**src/rtl/mmu_pkg.sv**
```systemverilog
// mmu_pkg: shared types and helpers for the translation sequencer.
// Latency: n/a (types, constants and a pure decode function only).
// Backpressure: n/a.
// Contents: FSM state enum, TLB exception codes, response bundle, segment decode.
package mmu_pkg;

  typedef enum logic [1:0] {
    IDLE,
    LOOKUP,
    RESP
  } mmu_state_t;

  localparam logic [4:0] EXC_MOD  = 5'd1;
  localparam logic [4:0] EXC_TLBL = 5'd2;
  localparam logic [4:0] EXC_TLBS = 5'd3;

  // Everything the response channel carries besides the valid bit.
  typedef struct packed {
    logic [31:0] paddr;
    logic        uncached;
    logic        exc;
    logic [4:0]  exccode;
    logic        refill;
    logic [31:0] badvaddr;
  } mmu_resp_t;

  // kseg0 (100) and kseg1 (101) bypass the TLB; every other segment is mapped.
  function automatic logic is_mapped(input logic [31:0] vaddr);
    logic [2:0] seg;
    seg = 3'(vaddr >> 29);
    return !((seg == 3'b100) || (seg == 3'b101));
  endfunction

endpackage

```
**src/rtl/mmu_translate_if.sv**
```systemverilog
// mmu_translate_if: request/response/TLB signal bundle for mmu_translate.
// Latency: n/a (wiring only).
// Backpressure: req_valid/req_ready and resp_valid/resp_ready handshakes.
// Ports: master = pipeline + TLB array side, slave = mmu_translate.
interface mmu_translate_if;
  logic        flush;
  logic [7:0]  curr_asid;
  logic        tlb_write;
  logic        req_valid;
  logic        req_ready;
  logic [31:0] req_vaddr;
  logic        req_is_store;
  logic        resp_valid;
  logic        resp_ready;
  logic [31:0] resp_paddr;
  logic        resp_uncached;
  logic        resp_exc;
  logic [4:0]  resp_exccode;
  logic        resp_refill;
  logic [31:0] resp_badvaddr;
  logic [31:0] tlb_vaddr;
  logic [31:0] tlb_paddr;
  logic        tlb_miss;
  logic        tlb_valid;
  logic        tlb_dirty;
  logic        tlb_uncached;

  modport slave (
    input  flush, curr_asid, tlb_write, req_valid, req_vaddr, req_is_store, resp_ready,
    input  tlb_paddr, tlb_miss, tlb_valid, tlb_dirty, tlb_uncached,
    output req_ready, resp_valid, resp_paddr, resp_uncached, resp_exc, resp_exccode,
    output resp_refill, resp_badvaddr, tlb_vaddr
  );

  modport master (
    output flush, curr_asid, tlb_write, req_valid, req_vaddr, req_is_store, resp_ready,
    output tlb_paddr, tlb_miss, tlb_valid, tlb_dirty, tlb_uncached,
    input  req_ready, resp_valid, resp_paddr, resp_uncached, resp_exc, resp_exccode,
    input  resp_refill, resp_badvaddr, tlb_vaddr
  );
endinterface

```
**src/rtl/mmu_utlb.sv**
```systemverilog
// mmu_utlb: one-entry micro-TLB caching the last fault-free mapped translation.
// Latency: combinational hit/data out; fill and invalidate take effect next cycle.
// Backpressure: none; a store to a clean page reports a miss so it takes the full TLB path.
// Ports: clk, rst; i_asid/i_tlb_write (invalidate sources); i_lkp_* -> o_hit/o_pfn/o_uncached; i_fill_*.
module mmu_utlb (
  input  logic        clk,
  input  logic        rst,
  input  logic [7:0]  i_asid,
  input  logic        i_tlb_write,
  input  logic [19:0] i_lkp_vpn,
  input  logic        i_lkp_store,
  output logic        o_hit,
  output logic [19:0] o_pfn,
  output logic        o_uncached,
  input  logic        i_fill,
  input  logic [19:0] i_fill_vpn,
  input  logic [19:0] i_fill_pfn,
  input  logic        i_fill_uncached,
  input  logic        i_fill_dirty
);
  logic        r_vld;
  logic [19:0] r_vpn;
  logic [19:0] r_pfn;
  logic [7:0]  r_asid;
  logic [7:0]  r_prev_asid;
  logic        r_unc;
  logic        r_dirty;
  logic        w_inval;

  // An ASID change is detected against last cycle's value.
  assign w_inval = i_tlb_write || (i_asid != r_prev_asid);

  always_ff @(posedge clk) begin
    if (rst) begin
      r_vld       <= 1'b0;
      r_vpn       <= '0;
      r_pfn       <= '0;
      r_asid      <= '0;
      r_prev_asid <= '0;
      r_unc       <= 1'b0;
      r_dirty     <= 1'b0;
    end else begin
      r_prev_asid <= i_asid;
      if (w_inval) begin
        r_vld <= 1'b0;              // invalidate beats a same-cycle fill
      end else if (i_fill) begin
        r_vld   <= 1'b1;
        r_vpn   <= i_fill_vpn;
        r_pfn   <= i_fill_pfn;
        r_asid  <= i_asid;
        r_unc   <= i_fill_uncached;
        r_dirty <= i_fill_dirty;
      end
    end
  end

  // Suppress hits in an invalidating cycle so a stale entry never answers.
  assign o_hit = r_vld && !w_inval && (r_vpn == i_lkp_vpn) && (r_asid == i_asid) &&
                 !(i_lkp_store && !r_dirty);
  assign o_pfn      = r_pfn;
  assign o_uncached = r_unc;

endmodule

```
**src/rtl/mmu_translate.sv**
```systemverilog
// mmu_translate: one-at-a-time virtual-to-physical translation in front of the TLB array.
// Latency: unmapped or micro-TLB hit -> response next cycle; TLB path 2 cycles, +1 per tlb_write cycle.
// Backpressure: req_ready only in IDLE; response held stable until resp_ready; flush aborts.
// Ports: clk, rst (sync, active-high), bus (mmu_translate_if.slave).
// Build option: define MMU_UTLB_EN to add the one-entry micro-TLB (mmu_utlb).
module mmu_translate
  import mmu_pkg::*;
(
  input  logic           clk,
  input  logic           rst,
  mmu_translate_if.slave bus
);
  mmu_state_t  r_state;
  logic [31:0] r_vaddr;
  logic        r_store;
  logic        r_resp_valid;
  mmu_resp_t   r_resp;

  mmu_resp_t   w_tlb_resp;
  mmu_resp_t   w_fast_resp;
  logic        w_fast;
  logic        w_utlb_hit;
  logic [19:0] w_utlb_pfn;
  logic        w_utlb_unc;

`ifdef MMU_UTLB_EN
  logic w_fill;

  // Fill only when a lookup completes without a fault.
  assign w_fill = (r_state == LOOKUP) && !bus.flush && !bus.tlb_write && !w_tlb_resp.exc;

  mmu_utlb u_utlb (
    .clk             (clk),
    .rst             (rst),
    .i_asid          (bus.curr_asid),
    .i_tlb_write     (bus.tlb_write),
    .i_lkp_vpn       (bus.req_vaddr[31:12]),
    .i_lkp_store     (bus.req_is_store),
    .o_hit           (w_utlb_hit),
    .o_pfn           (w_utlb_pfn),
    .o_uncached      (w_utlb_unc),
    .i_fill          (w_fill),
    .i_fill_vpn      (r_vaddr[31:12]),
    .i_fill_pfn      (bus.tlb_paddr[31:12]),
    .i_fill_uncached (bus.tlb_uncached),
    .i_fill_dirty    (bus.tlb_dirty)
  );
`else
  assign w_utlb_hit = 1'b0;
  assign w_utlb_pfn = '0;
  assign w_utlb_unc = 1'b0;
`endif

  // Requests that can be answered straight from the accept cycle.
  assign w_fast = !is_mapped(bus.req_vaddr) || w_utlb_hit;

  always_comb begin
    w_fast_resp = '0;
    if (!is_mapped(bus.req_vaddr)) begin
      w_fast_resp.paddr    = {3'b000, bus.req_vaddr[28:0]};
      w_fast_resp.uncached = bus.req_vaddr[29];   // kseg1
    end else begin
      w_fast_resp.paddr    = {w_utlb_pfn, bus.req_vaddr[11:0]};
      w_fast_resp.uncached = w_utlb_unc;
    end
  end

  // Miss must be tested before valid: the array reports valid=1 on a miss.
  always_comb begin
    w_tlb_resp = '0;
    if (bus.tlb_miss) begin
      w_tlb_resp.exc      = 1'b1;
      w_tlb_resp.refill   = 1'b1;
      w_tlb_resp.exccode  = r_store ? EXC_TLBS : EXC_TLBL;
      w_tlb_resp.badvaddr = r_vaddr;
    end else if (!bus.tlb_valid) begin
      w_tlb_resp.exc      = 1'b1;
      w_tlb_resp.exccode  = r_store ? EXC_TLBS : EXC_TLBL;
      w_tlb_resp.badvaddr = r_vaddr;
    end else if (r_store && !bus.tlb_dirty) begin
      w_tlb_resp.exc      = 1'b1;
      w_tlb_resp.exccode  = EXC_MOD;
      w_tlb_resp.badvaddr = r_vaddr;
    end else begin
      w_tlb_resp.paddr    = bus.tlb_paddr;
      w_tlb_resp.uncached = bus.tlb_uncached;
    end
  end

  always_ff @(posedge clk) begin
    if (rst) begin
      r_state      <= IDLE;
      r_vaddr      <= '0;
      r_store      <= 1'b0;
      r_resp_valid <= 1'b0;
      r_resp       <= '0;
    end else if (bus.flush) begin
      r_state      <= IDLE;
      r_resp_valid <= 1'b0;
    end else begin
      case (r_state)
        IDLE: begin
          if (bus.req_valid) begin
            r_vaddr <= bus.req_vaddr;
            r_store <= bus.req_is_store;
            if (w_fast) begin
              r_resp       <= w_fast_resp;
              r_resp_valid <= 1'b1;
              r_state      <= RESP;
            end else begin
              r_state <= LOOKUP;
            end
          end
        end
        LOOKUP: begin
          // The array is rewritten on a tlb_write edge; sample once it has settled.
          if (!bus.tlb_write) begin
            r_resp       <= w_tlb_resp;
            r_resp_valid <= 1'b1;
            r_state      <= RESP;
          end
        end
        RESP: begin
          if (bus.resp_ready) begin
            r_resp_valid <= 1'b0;
            r_state      <= IDLE;
          end
        end
        default: r_state <= IDLE;
      endcase
    end
  end

  assign bus.req_ready     = (r_state == IDLE);
  assign bus.resp_valid    = r_resp_valid;
  assign bus.resp_paddr    = r_resp.paddr;
  assign bus.resp_uncached = r_resp.uncached;
  assign bus.resp_exc      = r_resp.exc;
  assign bus.resp_exccode  = r_resp.exccode;
  assign bus.resp_refill   = r_resp.refill;
  assign bus.resp_badvaddr = r_resp.badvaddr;
  assign bus.tlb_vaddr     = r_vaddr;

endmodule

```
**src/flat_wrapper.sv**
```systemverilog
// flat-port wrapper written by rule: the top's interface ports become plain ports
module mmu_translate_flat import mmu_pkg::*;
  (clk, rst, bus_flush, bus_curr_asid, bus_tlb_write, bus_req_valid, bus_req_vaddr, bus_req_is_store, bus_resp_ready, bus_tlb_paddr, bus_tlb_miss, bus_tlb_valid, bus_tlb_dirty, bus_tlb_uncached, bus_req_ready, bus_resp_valid, bus_resp_paddr, bus_resp_uncached, bus_resp_exc, bus_resp_exccode, bus_resp_refill, bus_resp_badvaddr, bus_tlb_vaddr);
  mmu_translate_if bus_i ();
  input  logic clk;
  input  logic rst;
  input wire logic [$bits(bus_i.flush)-1:0] bus_flush;
  input wire logic [$bits(bus_i.curr_asid)-1:0] bus_curr_asid;
  input wire logic [$bits(bus_i.tlb_write)-1:0] bus_tlb_write;
  input wire logic [$bits(bus_i.req_valid)-1:0] bus_req_valid;
  input wire logic [$bits(bus_i.req_vaddr)-1:0] bus_req_vaddr;
  input wire logic [$bits(bus_i.req_is_store)-1:0] bus_req_is_store;
  input wire logic [$bits(bus_i.resp_ready)-1:0] bus_resp_ready;
  input wire logic [$bits(bus_i.tlb_paddr)-1:0] bus_tlb_paddr;
  input wire logic [$bits(bus_i.tlb_miss)-1:0] bus_tlb_miss;
  input wire logic [$bits(bus_i.tlb_valid)-1:0] bus_tlb_valid;
  input wire logic [$bits(bus_i.tlb_dirty)-1:0] bus_tlb_dirty;
  input wire logic [$bits(bus_i.tlb_uncached)-1:0] bus_tlb_uncached;
  output wire logic [$bits(bus_i.req_ready)-1:0] bus_req_ready;
  output wire logic [$bits(bus_i.resp_valid)-1:0] bus_resp_valid;
  output wire logic [$bits(bus_i.resp_paddr)-1:0] bus_resp_paddr;
  output wire logic [$bits(bus_i.resp_uncached)-1:0] bus_resp_uncached;
  output wire logic [$bits(bus_i.resp_exc)-1:0] bus_resp_exc;
  output wire logic [$bits(bus_i.resp_exccode)-1:0] bus_resp_exccode;
  output wire logic [$bits(bus_i.resp_refill)-1:0] bus_resp_refill;
  output wire logic [$bits(bus_i.resp_badvaddr)-1:0] bus_resp_badvaddr;
  output wire logic [$bits(bus_i.tlb_vaddr)-1:0] bus_tlb_vaddr;
  assign bus_i.flush = bus_flush;
  assign bus_i.curr_asid = bus_curr_asid;
  assign bus_i.tlb_write = bus_tlb_write;
  assign bus_i.req_valid = bus_req_valid;
  assign bus_i.req_vaddr = bus_req_vaddr;
  assign bus_i.req_is_store = bus_req_is_store;
  assign bus_i.resp_ready = bus_resp_ready;
  assign bus_i.tlb_paddr = bus_tlb_paddr;
  assign bus_i.tlb_miss = bus_tlb_miss;
  assign bus_i.tlb_valid = bus_tlb_valid;
  assign bus_i.tlb_dirty = bus_tlb_dirty;
  assign bus_i.tlb_uncached = bus_tlb_uncached;
  assign bus_req_ready = bus_i.req_ready;
  assign bus_resp_valid = bus_i.resp_valid;
  assign bus_resp_paddr = bus_i.resp_paddr;
  assign bus_resp_uncached = bus_i.resp_uncached;
  assign bus_resp_exc = bus_i.resp_exc;
  assign bus_resp_exccode = bus_i.resp_exccode;
  assign bus_resp_refill = bus_i.resp_refill;
  assign bus_resp_badvaddr = bus_i.resp_badvaddr;
  assign bus_tlb_vaddr = bus_i.tlb_vaddr;
  mmu_translate u_core (.clk(clk), .rst(rst), .bus(bus_i));
endmodule
```
**config.mk**
```make
export PLATFORM = asap7
export DESIGN_NAME = mmu_translate_flat
export DESIGN_NICKNAME = d
export VERILOG_FILES = /design/src/rtl/mmu_pkg.sv /design/src/rtl/mmu_translate_if.sv /design/src/rtl/mmu_utlb.sv /design/src/rtl/mmu_translate.sv /design/src/flat_wrapper.sv
export SDC_FILE = /design/constraint.sdc
export NUM_CORES = 1
export LEC_CHECK = 0
export BUFFER_PORTS_ARGS = -buffer_cell BUFx2_ASAP7_75t_R
export CELL_PAD_IN_SITES_DETAIL_PLACEMENT = 1
export CELL_PAD_IN_SITES_GLOBAL_PLACEMENT = 1
export CORE_MARGIN = 0.75
export CORE_UTILIZATION = 39
export CORNER = TC
export CTS_CLUSTER_SIZE = 12
export DETAILED_ROUTE_END_ITERATION = 12
export PLACE_DENSITY_LB_ADDON = 0.1
export REMOVE_ABC_BUFFERS = 1
export SETUP_SLACK_MARGIN = 5.0
export SYNTH_ARGS = -nofsm -noshare
export SYNTH_HDL_FRONTEND = slang
export SYNTH_SLANG_ARGS = --single-unit
```
**constraint.sdc**
```tcl
# times in ps, capacitances in fF
create_clock -name clk -period 338 [get_ports clk]
set_input_delay 0 -clock clk [delete_from_list [all_inputs] [get_ports clk]]
set_output_delay 0 -clock clk [all_outputs]
set_load 0.5 [all_outputs]
```
Word-level counts from Yosys, hierarchy flattened
Index checks and enable logic that the tools add are counted. W data, S select, Z words.

Register bits: 108. Bits of input ports: 83. Output and inout port bits: 106. Logic and storage cells: 55.

Eq/ne operators: 8. Multiplexer cells: 25. Bitwise gates (word level): 1. Reductions and logical operators: 11.

Operator list (count): $mux W72 (3); $pmux W72 S2 (1); $mux W33 (3); $mux W32 (3); $mux W6 (3); $reduce_and A5 Y1 (2); $mux W2 (4); $eq A3 B3 Y1 const B (2); $mux W1 (6); $ne A2 B2 Y1 const B (3); $pmux W2 S3 (1); $reduce_and A3 Y1 (2); $pmux W1 S3 (1); $reduce_bool A3 Y1 (1); $eq A2 B1 Y1 const B (1); $eq A2 B2 Y1 const B (1); $logic_not A2 Y1 (1); $ne A2 B1 Y1 const B (1); $reduce_bool A2 Y1 (1); $reduce_or A2 Y1 (1); $logic_and A1 B1 Y1 (1); $logic_not A1 Y1 (1); $logic_or A1 B1 Y1 (1); $not A1 Y1 (1).

Longest topological paths before layout
Gate-level depths: netlist of run 1.

Depth in word-level cells: 7. Mapped depth: 8. Depth with buffers taken out: 5.

Worst setup path after synthesis of run 1
Ideal clock, no wire load.

Path kind: register to register. Start: reg u_core.r_state[0]. End: reg u_core.r_resp (netlist bit u_core.bus.resp_badvaddr[25]). Arrival: 251.2 ps. Data required time: 316.9 ps. Setup slack: 65.7 ps. Stages on the path, launching flop included: 7. Path buffers: 2. Path through: DFFHQNx1 -> INVx1 -> AND4x1 -> BUFx2 -> BUFx2 -> OR4x1 -> OAI21x1.

Word-level cells in the longest chain between the ends: 3.

RTL lines: start: declaration (line mmu_translate.sv:13) `mmu_state_t r_state;`; start signal: assignment (line mmu_translate.sv:92) `r_state <= IDLE;`; start signal: assignment (line mmu_translate.sv:98) `r_state <= IDLE;`; start signal: assignment (line mmu_translate.sv:109) `r_state <= RESP;`; $eq A2 B1 Y1 or $logic_not A2 Y1 (tied branches) (line mmu_translate.sv:101) `case (r_state)`; $ne A2 B2 Y1 (no line), or another cell as far along; $reduce_and A5 Y1 (no line); end signal: assignment (line mmu_translate.sv:107) `r_resp <= w_fast_resp;`; end signal: assignment (line mmu_translate.sv:118) `r_resp <= w_tlb_resp;`; end: declaration (line mmu_translate.sv:17) `mmu_resp_t r_resp;`.

Several ways; a longest one is shown, not always the timed one. A chain may end at the register's enable or synchronous reset.

Worst setup path after layout of run 1
Start: reg u_core.r_state[1]. End: reg u_core.r_resp (netlist bit u_core.bus.resp_paddr[11]).

Same word-level chain as after synthesis.

==> out/metrics.yaml, run 1 <==
status: "complete, but fails checks"
violations: "negative setup slack"
finalCriticalPeriod_ps: 338
dpl.hpwl_mm: 1.25
clockRootBuffer: "BUFx4"
synth-main-ff-cell: "DFFHQNx1"
syn-cell-area_um2: 72.3
crit_chain: "NAND2x2 > OR5x1 > AND2x2 > BUFx10 > OA211x2"
clock-sinks: 105
ios: 189
max_freq_ghz: 2.95
drt_pass1_iterations: 4
clk_latency_ps: 65
fillers: 1448
place_ws_ps: 32.0
cap_violations: 0
powerDensity_nw_per_um2: 7640
critPathMaxStageDelay_ps: 89
rows: 50
vias_per_cell: 6.87
grt-ovfl-total: 0
ys_types: 27
cp-start-kind: "register"
gp_congestion: 0.543
relSlewSlack_pct: 27.3
cts_buffers: 9
synth_warnings: 1
grt_pass1_wl_mm: 3.23
rsz0062_at_grt: "false"
holdWs_ps: 3.53
core_um2: 184
synth_top_area_share_pct: 42.3
cts-hold-fix-buffers: 166
nets: 985
ant_nets: 0
power.total_uw: 763
seq_area_um2: 30.6
async_flop_share_pct: 0
synth_area_leaders: "DFFHQNx1 42%, OA211x2 11%, OR4x1 9.7%"
worst_slack_ps: -0.465
peakVddDrop_uv: 2270
cp_slowest_cell: "DFFHQNx1"
die_h_um: 15.1
drtIter0Drc: 130
track_usage_pct: 10.9
layout-drive-gt1-share_pct: 51.3
grt_max_degree: 67
end_kind: "register"
syn_area_per_cell_um2: 0.125
synth_common_cells: "112 x INVx1, 105 x DFFHQNx1, 69 x OR4x1, 67 x OA211x2, 51 x BUFx2"
cts.path.max_buffers: 2
yosysMostFrequentCell: "INVx1"
route.vias.total: 6907
fin_skew_ps: 3.82
period_share_pct: 100
synth-seq-cells: 105
drcViolationCount: 0
antenna_cells: 0
synthCells: 578
totalNegativeSetupSlack_ps: -0.844
wirelength_mm: 2.09
hold_viol_final: 0
drv_slew: 0
ys_seq_area_share_pct: 42.3
required_ps: 399
cts_setup_buffers: 0
cts_resized: 0
clk_pin_slew_ps: 28
crit_type: "register to register"
hold_class: "input port to register"
fp.dieW_um: 15.1
report.final.setup_viol: 3
worstMarginPinSlew_ps: 232
final_util_pct: 54.4
crit_arrival_ps: 399
routedWlPerCell_um: 2.08
critPathMaxFanout: 64
multi_input_area_um2: 31.9
cts_tree: "built"
grt_pass1_vias: 6956
area_growth_pct: 38.1
die_area_um2: 229
initial_core_util_pct: 39.4
place.port_buffers: 177
p_leak_uw: 0.0944
synth_top_cell_by_area: "DFFHQNx1"
htreeDepth: 3
[final timing paths]
check	depth (start not counted)	startpoint	slack, ps	end
setup / recovery	5	u_core.r_state[1]$_SDFFE_PP0P_	-0.5	u_core.bus.resp_paddr[11]$_SDFFE_PP0P_
hold / removal	4	bus_req_vaddr[9]	4	u_core.bus.resp_paddr[9]$_SDFFE_PP0P_
setup reg to reg	5	u_core.r_state[1]$_SDFFE_PP0P_	-0.5	u_core.bus.resp_paddr[11]$_SDFFE_PP0P_
hold reg to reg	2	u_core.bus.resp_badvaddr[22]$_SDFFE_PP0P_	62	u_core.bus.resp_badvaddr[22]$_SDFFE_PP0P_
[kinds of logic (layout without fill, tap and decap cells)]
kind of cell	count (synthesis)	in the layout	synth area share, %
flops	105	105	42.3
simple gates	156	156	20.5
other cells	1	3	0.0605
compound gates	143	143	23.5
buf+inv	173	498	13.6
[per-layer routing]
| layer | part of all wire (%) | vias up | wire length, um | track usage (%) |
|---|---|---|---|---|
| M1 | - | 2643 | - | - |
| M2 | 37 | 3752 | 768 | 22.8 |
| M3 | 53 | 390 | 1100 | 24.3 |
| M4 | 7.0 | 120 | 147 | 2.31 |
| M5 | 3.5 | 2 | 74 | 2.99 |
| M6 | 0 | 0 | 0 | 0 |
| M7 | 0 | - | 0 | 0 |
[registers in the layout, summed over array words and instances (netlist names)]
signal / flops
u_core.bus.resp_exc: 1
u_core.bus.resp_valid: 1
u_core.bus.resp_badvaddr: 32
u_core.r_state: 2
u_core.r_store: 1
u_core.bus.resp_refill: 1
u_core.bus.tlb_vaddr: 32
u_core.bus.resp_paddr: 32
u_core.bus.resp_uncached: 1
u_core.bus.resp_exccode: 2
[layout by cell type (no fill, tap or decap), types with 3 or more instances in the layout]
cell        n
OA21x2      5
DFFHQNx1  105
NAND2x1    34
AND3x1      6
BUFx3      10
BUFx2     358
BUFx4       9
OAI21x1    35
AO21x1      3
OR3x1      35
INVx1     111
AND4x1      3
TIELOx1     3
BUFx6f      3
OA211x2    67
AO22x1     30
OR4x1      69
[cell type report]
class,count,area share (%)
Sequential cell,105,30.7
Timing Repair Buffer,371,27.6
Tie cell,3,0.131
Clock inverter,1,0.0730
Multi-Input combinational cell,299,31.9
Inverter,113,4.98
Tap cell,100,2.92
Clock buffer,13,1.75
[critical path, delay by kind of cell (launching register included)]
kind                   cells  cell delay [ps]
AOI/OAI and AO/OA          1               52
and+or+nand+nor            3              122
DFF                        1               89
buffers and inverters      1               36
[power breakdown]
group	switching [uW]	internal (uW)	total [uW]
combinational	64.2	85.4	150
sequential	10.8	384	395
clock	119	99.6	218
[stage by stage]
step / instances / cell area, um2
floorplan: 520 / 67.6
CTS: 991 / 98.8
detailed placement: 811 / 84.9
finish: 1005 / 99.9
global placement: 811 / 84.9
global route: 1005 / 99.9
Note: power is estimated with default switching activity, not from simulation.
==> run 2, diff against run 1 <==
--- a/config.mk
+++ b/config.mk
@@ -5,14 +5,16 @@
 export SDC_FILE = /design/constraint.sdc
 export NUM_CORES = 1
 export LEC_CHECK = 0
+export ABC_AREA = 1
 export BUFFER_PORTS_ARGS = -buffer_cell BUFx2_ASAP7_75t_R
 export CELL_PAD_IN_SITES_DETAIL_PLACEMENT = 1
 export CELL_PAD_IN_SITES_GLOBAL_PLACEMENT = 1
 export CORE_MARGIN = 0.75
-export CORE_UTILIZATION = 39
+export CORE_UTILIZATION = 40
 export CORNER = TC
 export CTS_CLUSTER_SIZE = 12
 export DETAILED_ROUTE_END_ITERATION = 12
+export GPL_TIMING_DRIVEN = 0
 export PLACE_DENSITY_LB_ADDON = 0.1
 export REMOVE_ABC_BUFFERS = 1
 export SETUP_SLACK_MARGIN = 5.0
==> out/metrics.yaml, run 2 <==
synth_comb_area_leader: "compound AO/OA/AOI/OAI gates"
rows: 53  # +6.0%
routedWlPerCell_um: 1.94  # -6.7%
cts_tree: "built"
required_ps: 394  # -5 ps
fp.dieW_um: 15.9  # +5.1%
hold_class: "input port to register"
syn_area_per_cell_um2: 0.118  # -5.4%
die_area_um2: 253  # +11%
cp-start-kind: "register"
grt_pass1_wl_mm: 3.61  # +12%
track_usage_pct: 11.4  # +0.52 points
ys_seq_area_share_pct: 36.9  # -5.4 points
synth_top_area_share_pct: 36.9  # -5.4 points
wirelength_m2_um: 833  # +8.5%
clock-sinks: 105  # unchanged
powerDensity_nw_per_um2: 7000  # -8.5%
ys_types: 18  # -33%
wl_m3_mm: 1.24  # +13%
drtIter0Drc: 99  # -24%
synth-main-ff-cell: "DFFHQNx1"
layout_common_cells: "395 x BUFx2, 144 x INVx1, 132 x NOR2x1, 104 x OAI21x1, 104 x DFFHQNx1"
antenna_cells: 0  # unchanged
synth_top_cell_by_area: "DFFHQNx1"
clockRootBuffer: "BUFx4"
grt-ovfl-total: 0  # unchanged
clk_pin_slew_ps: 32  # +4 ps
period_share_pct: 95.2  # -5.0 points
crit_family: "buffers and inverters"
syn-cell-area_um2: 82.9  # +15%
critPathMaxFanout: 20  # -69%
vias_per_cell: 6.02  # -12%
crit_type: "register to register"
drv_slew: 0  # unchanged
worst_slack_ps: 16.4  # +16.8 ps
cap_violations: 0  # unchanged
critPathBufInv: 4  # +3
ant_nets: 0  # unchanged
fin_skew_ps: 5.88  # +2.06 ps
clk_latency_ps: 67  # +2 ps
core_um2: 206  # +12%
synth_fa_ha_area_share_pct: 0  # unchanged
grt_pass1_vias: 7531  # +8.3%
area_growth_pct: 45.0
synthCells: 700  # +21%
p_leak_uw: 0.111  # +17%
dpl.hpwl_mm: 1.50  # +20%
synth_xor_area_share_pct: 0  # unchanged
place_ws_ps: -175  # -207 ps
layout_commonest_cell: "BUFx2"
crit_arrival_ps: 377  # -22 ps
max_freq_ghz: 3.11  # +5.2%
synth_area_leaders: "DFFHQNx1 37%, OAI21x1 15%, NOR2x1 14%"
crit_path_frequent_cell: "NAND2x1"
yosysMostFrequentCell: "INVx1"
cp_slowest_cell: "DFFHQNx2"
synth_warnings: 1  # unchanged
critPathMaxStageDelay_ps: 76  # -13 ps
hold_viol_final: 0  # unchanged
wl_m4_um: 170  # +16%
finalCriticalPeriod_ps: 322  # -16.8 ps
route.vias.total: 7244  # +4.9%
wirelength_mm: 2.33  # +12%
htreeDepth: 3  # unchanged
drt_pass1_iterations: 2  # -2
rsz0062_at_grt: "false"
async_flop_share_pct: 0  # unchanged
worstMarginPinSlew_ps: 144  # -88.2 ps
cts.path.max_buffers: 2  # unchanged
relSlewSlack_pct: 54.9  # +28 points
drcViolationCount: 0  # unchanged
gp_congestion: 0.555  # +2.2%
final_util_pct: 58.5  # +4.1 points
layout-drive-gt1-share_pct: 41.4  # -9.9 points
place.port_buffers: 177  # unchanged
grt_max_degree: 34  # -49%
end_kind: "register"
crit_chain: "BUFx3 > NAND2x1 > OAI21x1 > BUFx10 > NOR2x2 > BUFx6f > BUFx16f > NAND2x1 > AOI21x1"
yosys.area_share.simple_pct: 22.8  # +2.3 points
synth_compound_area_share_pct: 27.8  # +4.2 points
cts_buffers: 9  # unchanged
report.final.setup_viol: 0  # -3
nets: 1176  # +19%
peakVddDrop_uv: 2890  # +28%
initial_core_util_pct: 40.3  # +0.96 points
synth_common_cells: "147 x INVx1, 132 x NOR2x1, 105 x DFFHQNx1, 104 x OAI21x1, 73 x NAND2x1"
synth-seq-cells: 105  # unchanged
status: "completed"
ios: 189  # unchanged
die_h_um: 15.9  # +5.1%
[run 2: cell count changes after synthesis, sizes merged, moves of 38 or more]
cell	delta
OAI21	+69
NAND2	+38
AOI21	+45
OR4	-69
OA211	-67
NOR2	+131
[run 2: cells by family (layout without fill, tap and decap cells)]
kind of cell | after synthesis | count (layout)
and+or+nand+nor | 213 | 213
other | 1 | 3
DFF | 105 | 105
AOI/OAI and AO/OA | 183 | 183
buffers and inverters | 198 | 593
[run 2: final timing paths]
kind	from	to	slack [ps]	depth (start not counted)
max	u_core.r_state[1]$_SDFFE_PP0P_	u_core.bus.resp_paddr[30]$_SDFFE_PP0P_	16	9
min	bus_req_vaddr[6]	u_core.bus.tlb_vaddr[6]$_SDFFE_PP0P_	3	6
max reg2reg	u_core.r_state[1]$_SDFFE_PP0P_	u_core.bus.resp_paddr[30]$_SDFFE_PP0P_	16	9
min reg2reg	u_core.bus.tlb_vaddr[30]$_SDFFE_PP0P_	u_core.bus.tlb_vaddr[30]$_SDFFE_PP0P_	61	1
[run 2: final cells by class]
type / instances / area [um2]
Clock buffer: 15 / 2.03
Tap cell: 106 / 3.09
Fill cell: 1649 / 85.4
Tie cell: 3 / 0.131
Sequential cell: 105 / 30.6
Multi-Input combinational cell: 396 / 42.0
Inverter: 149 / 6.77
Timing Repair Buffer: 429 / 35.5
[run 2: power by group]
part           internal, uW  switching, uW
Sequential              386           11.7
Clock                   114            122
Combinational           101            106
[run 2: worst reg2reg max path: stages, from the launching register on]
cell      delay, ps
DFFHQNx2         76
BUFx3            32
NAND2x1          27
OAI21x1          22
BUFx10           33
NOR2x2           20
BUFx6f           32
BUFx16f          34
NAND2x1          20
AOI21x1          15
[run 2: layer usage]
layer	track usage, %	up-vias	share of wire (%)
M6	0	0	0
M7	0	-	0
M2	22.5	3877	36
M4	3.44	118	7.3
M3	25.9	343	53
M1	-	2906	-
M5	3.14	0	3.7
[run 2: per-stage QoR]
| step | hold slack, ps | power [uW] | cell area (um2) | setup TNS, ps | cells |
|---|---|---|---|---|---|
| finish | 3.29 | 841 | 120 | 0 | 1203 |
| global route | 0.412 | 867 | 120 | 0 | 1203 |
| CTS | -34.8 | 837 | 118 | 0 | 1180 |
| detailed placement | 26.9 | 574 | 101 | -7238 | 962 |
| global placement | 26.7 | 558 | 95.2 | -46825 | 936 |
| floorplan | -5.29 | 500 | 79.2 | -31292 | 653 |
[run 2: timing repair]
| item | CTS | global route |
|---|---|---|
| resized for setup | 9 | 11 |
| setup buffers | 6 | 4 |
| endpoints found under the setup margin | 69 | 70 |
| hold endpoints to repair | 80 | 20 |
| pin swaps | 3 | 0 |
| hold buffers | 197 | 20 |
==> run 3, diff against run 2 <==
--- a/config.mk
+++ b/config.mk
@@ -15,7 +15,7 @@
 export CTS_CLUSTER_SIZE = 12
 export DETAILED_ROUTE_END_ITERATION = 12
 export GPL_TIMING_DRIVEN = 0
-export PLACE_DENSITY_LB_ADDON = 0.1
+export PLACE_DENSITY_LB_ADDON = 0.2
 export REMOVE_ABC_BUFFERS = 1
 export SETUP_SLACK_MARGIN = 5.0
 export SYNTH_ARGS = -nofsm -noshare
==> out/metrics.yaml, run 3 (same netlist as run 2, synthesis figures left out) <==
layout_common_cells: "405 x BUFx2, 144 x INVx1, 131 x NOR2x1, 104 x OAI21x1, 104 x DFFHQNx1"
end_kind: "register"
cts.path.max_buffers: 2  # unchanged
clock-sinks: 105  # unchanged
htreeDepth: 3  # unchanged
cp_slowest_cell: "DFFHQNx2"
critPathBufInv: 6  # +2
combPwrFrac_pct: 25.0  # +0.4 points
critPathMaxFanout: 20  # unchanged
cp-start-kind: "register"
p_leak_uw: 0.113  # +2.3%
p_sw_share_pct: 29.4  # +0.85 points
multi_input_area_um2: 42.2  # +0.45%
rsz0062_at_grt: "false"
fillers: 1641  # -0.49%
clk_pin_slew_ps: 33  # about the same
wirelength_mm: 2.39  # +2.4%
grt-ovfl-total: 0  # unchanged
max_freq_ghz: 3.04  # -2.3%
drtIter0Drc: 77  # -22%
cap_violations: 0  # unchanged
wl_m4_um: 165  # -2.9%
gp_congestion: 0.524  # -5.6%
track_usage_pct: 11.1  # -0.26 points
crit_type: "register to register"
fin_skew_ps: 5.45  # -0.432 ps
rows: 53  # unchanged
wl_m3_mm: 1.31  # +6.0%
die_h_um: 15.9  # unchanged
finalCriticalPeriod_ps: 329  # +7.74 ps
hold_class: "input port to register"
place.port_buffers: 177  # unchanged
routedWlPerCell_um: 1.96  # +1.0%
layout-drive-gt1-share_pct: 42.4  # +1.0 points
totalNegativeSetupSlack_ps: 0  # unchanged
area_growth_pct: 46.9
peakVddDrop_uv: 2410  # -17%
clkPwrFrac_pct: 27.9  # -0.2 points
switchingPower_uw: 249  # +3.6%
initial_core_util_pct: 40.3  # unchanged
fp.dieW_um: 15.9  # unchanged
seq_area_um2: 30.6  # unchanged
grt_pass1_vias: 7501  # -0.40%
drt_pass1_iterations: 2  # unchanged
wirelength_m2_um: 803  # -3.6%
nets: 1191  # +1.3%
grt_pass1_wl_mm: 3.57  # -1.2%
vias_per_cell: 6.01  # -0.25%
status: "completed"
die_area_um2: 253  # unchanged
ant_nets: 0  # unchanged
core_um2: 206  # unchanged
seq_power_share_pct: 47.1  # -0.3 points
intPower_uw: 597  # -0.58%
report.final.setup_viol: 0  # unchanged
place_ws_ps: -122  # +53.0 ps
dpl.hpwl_mm: 1.50  # about the same
drcViolationCount: 0  # unchanged
crit_family: "buffers and inverters"
crit_arrival_ps: 390  # +12 ps
ios: 189  # unchanged
antenna_cells: 0  # unchanged
relSlewSlack_pct: 53.7  # -1.2 points
cts_buffers: 9  # unchanged
worstMarginPinSlew_ps: 148  # +3.78 ps
critPathMaxStageDelay_ps: 80  # +4 ps
layout_commonest_cell: "BUFx2"
grt_max_degree: 34  # unchanged
powerDensity_nw_per_um2: 6950  # -0.71%
worst_slack_ps: 8.65  # -7.74 ps
drv_slew: 0  # unchanged
hold_viol_final: 0  # unchanged
period_share_pct: 97.4  # +2.3 points
clk_latency_ps: 68  # about the same
clockRootBuffer: "BUFx4"
required_ps: 398  # +4 ps
crit_path_frequent_cell: "BUFx16f"
cts_tree: "built"
crit_chain: "BUFx3 > NAND3x1 > NAND2x2 > BUFx6f > BUFx10 > NOR2x2 > BUFx16f > BUFx16f > NAND2x1 > AOI21x1 > BUFx2"
holdWs_ps: 2.38  # -0.916 ps
route.vias.total: 7322  # +1.1%
[run 3: cell types whose count changed in the layout (fill, tap and decap cells not counted), sizes merged]
cell | before | now
BUF | 444 | 458
INV | 149 | 151
[run 3: cell type report]
| type | count | share of cell area (%) |
|---|---|---|
| clock inverter | 2 | 0.144 |
| clock buffer | 14 | 1.53 |
| multi-input combinational | 396 | 34.6 |
| timing repair buffer | 444 | 30.3 |
| inverter | 149 | 5.55 |
| sequential | 105 | 25.1 |
| tie | 3 | 0.108 |
| tap | 106 | 2.54 |
[run 3: power groups by stage]
stage / combinational [uW] / clock, uW / sequential (uW)
after floorplan: 87.3 / 0 / 413
after global placement: 143 / 0 / 414
after detailed placement: 160 / 0 / 415
after CTS: 201 / 237 / 398
after global routing: 222 / 248 / 399
final: 212 / 236 / 398
[run 3: worst paths after layout]
| path | from | end | slack, ps | cells after the start |
|---|---|---|---|---|
| worst min-delay path | bus_req_vaddr[2] | u_core.bus.tlb_vaddr[2]$_SDFFE_PP0P_ | 2 | 6 |
| worst min register to register | u_core.bus.tlb_vaddr[29]$_SDFFE_PP0P_ | u_core.bus.tlb_vaddr[29]$_SDFFE_PP0P_ | 58 | 1 |
| worst max-delay path | u_core.r_state[1]$_SDFFE_PP0P_ | u_core.bus.resp_badvaddr[30]$_SDFFE_PP0P_ | 9 | 11 |
| worst max register to register | u_core.r_state[1]$_SDFFE_PP0P_ | u_core.bus.resp_badvaddr[30]$_SDFFE_PP0P_ | 9 | 11 |
[run 3: per-stage QoR]
step / area [um2] / util (%) / instances / total power (uW)
floorplan: 79.2 / - / 653 / 500
global placement: 95.2 / 46.3 / 936 / 557
detailed placement: 101 / 49.4 / 963 / 575
CTS: 119 / 57.8 / 1184 / 836
global route: 122 / 59.3 / 1219 / 869
finish: 122 / 59.3 / 1219 / 846
[run 3: what timing repair did]
| item | CTS | global route |
|---|---|---|
| gates resized for setup | 7 | 12 |
| cloned | 0 | 1 |
| setup endpoints to repair | 75 | 45 |
| pin swaps | 3 | 0 |
| setup buffers | 7 | 4 |
| hold buffers | 198 | 30 |
| hold endpoints to repair | 105 | 17 |
[run 3: metal layers]
metal	up-vias	global-route usage [%]	share of wire, %
M1	2936	-	-
M2	3937	21.2	34
M3	328	26.1	55
M4	121	2.86	6.9
M5	0	3.36	4.3
M6	0	0	0
M7	-	0	0
[run 3: worst reg2reg max path, stage delays in order (launching register included)]
cell and delay (ps):
DFFHQNx2 80, BUFx3 29, NAND3x1 22, NAND2x2 14, BUFx6f 23, BUFx10 30, NOR2x2 20, BUFx16f 25
BUFx16f 26, NAND2x1 20, AOI21x1 12, BUFx2 21
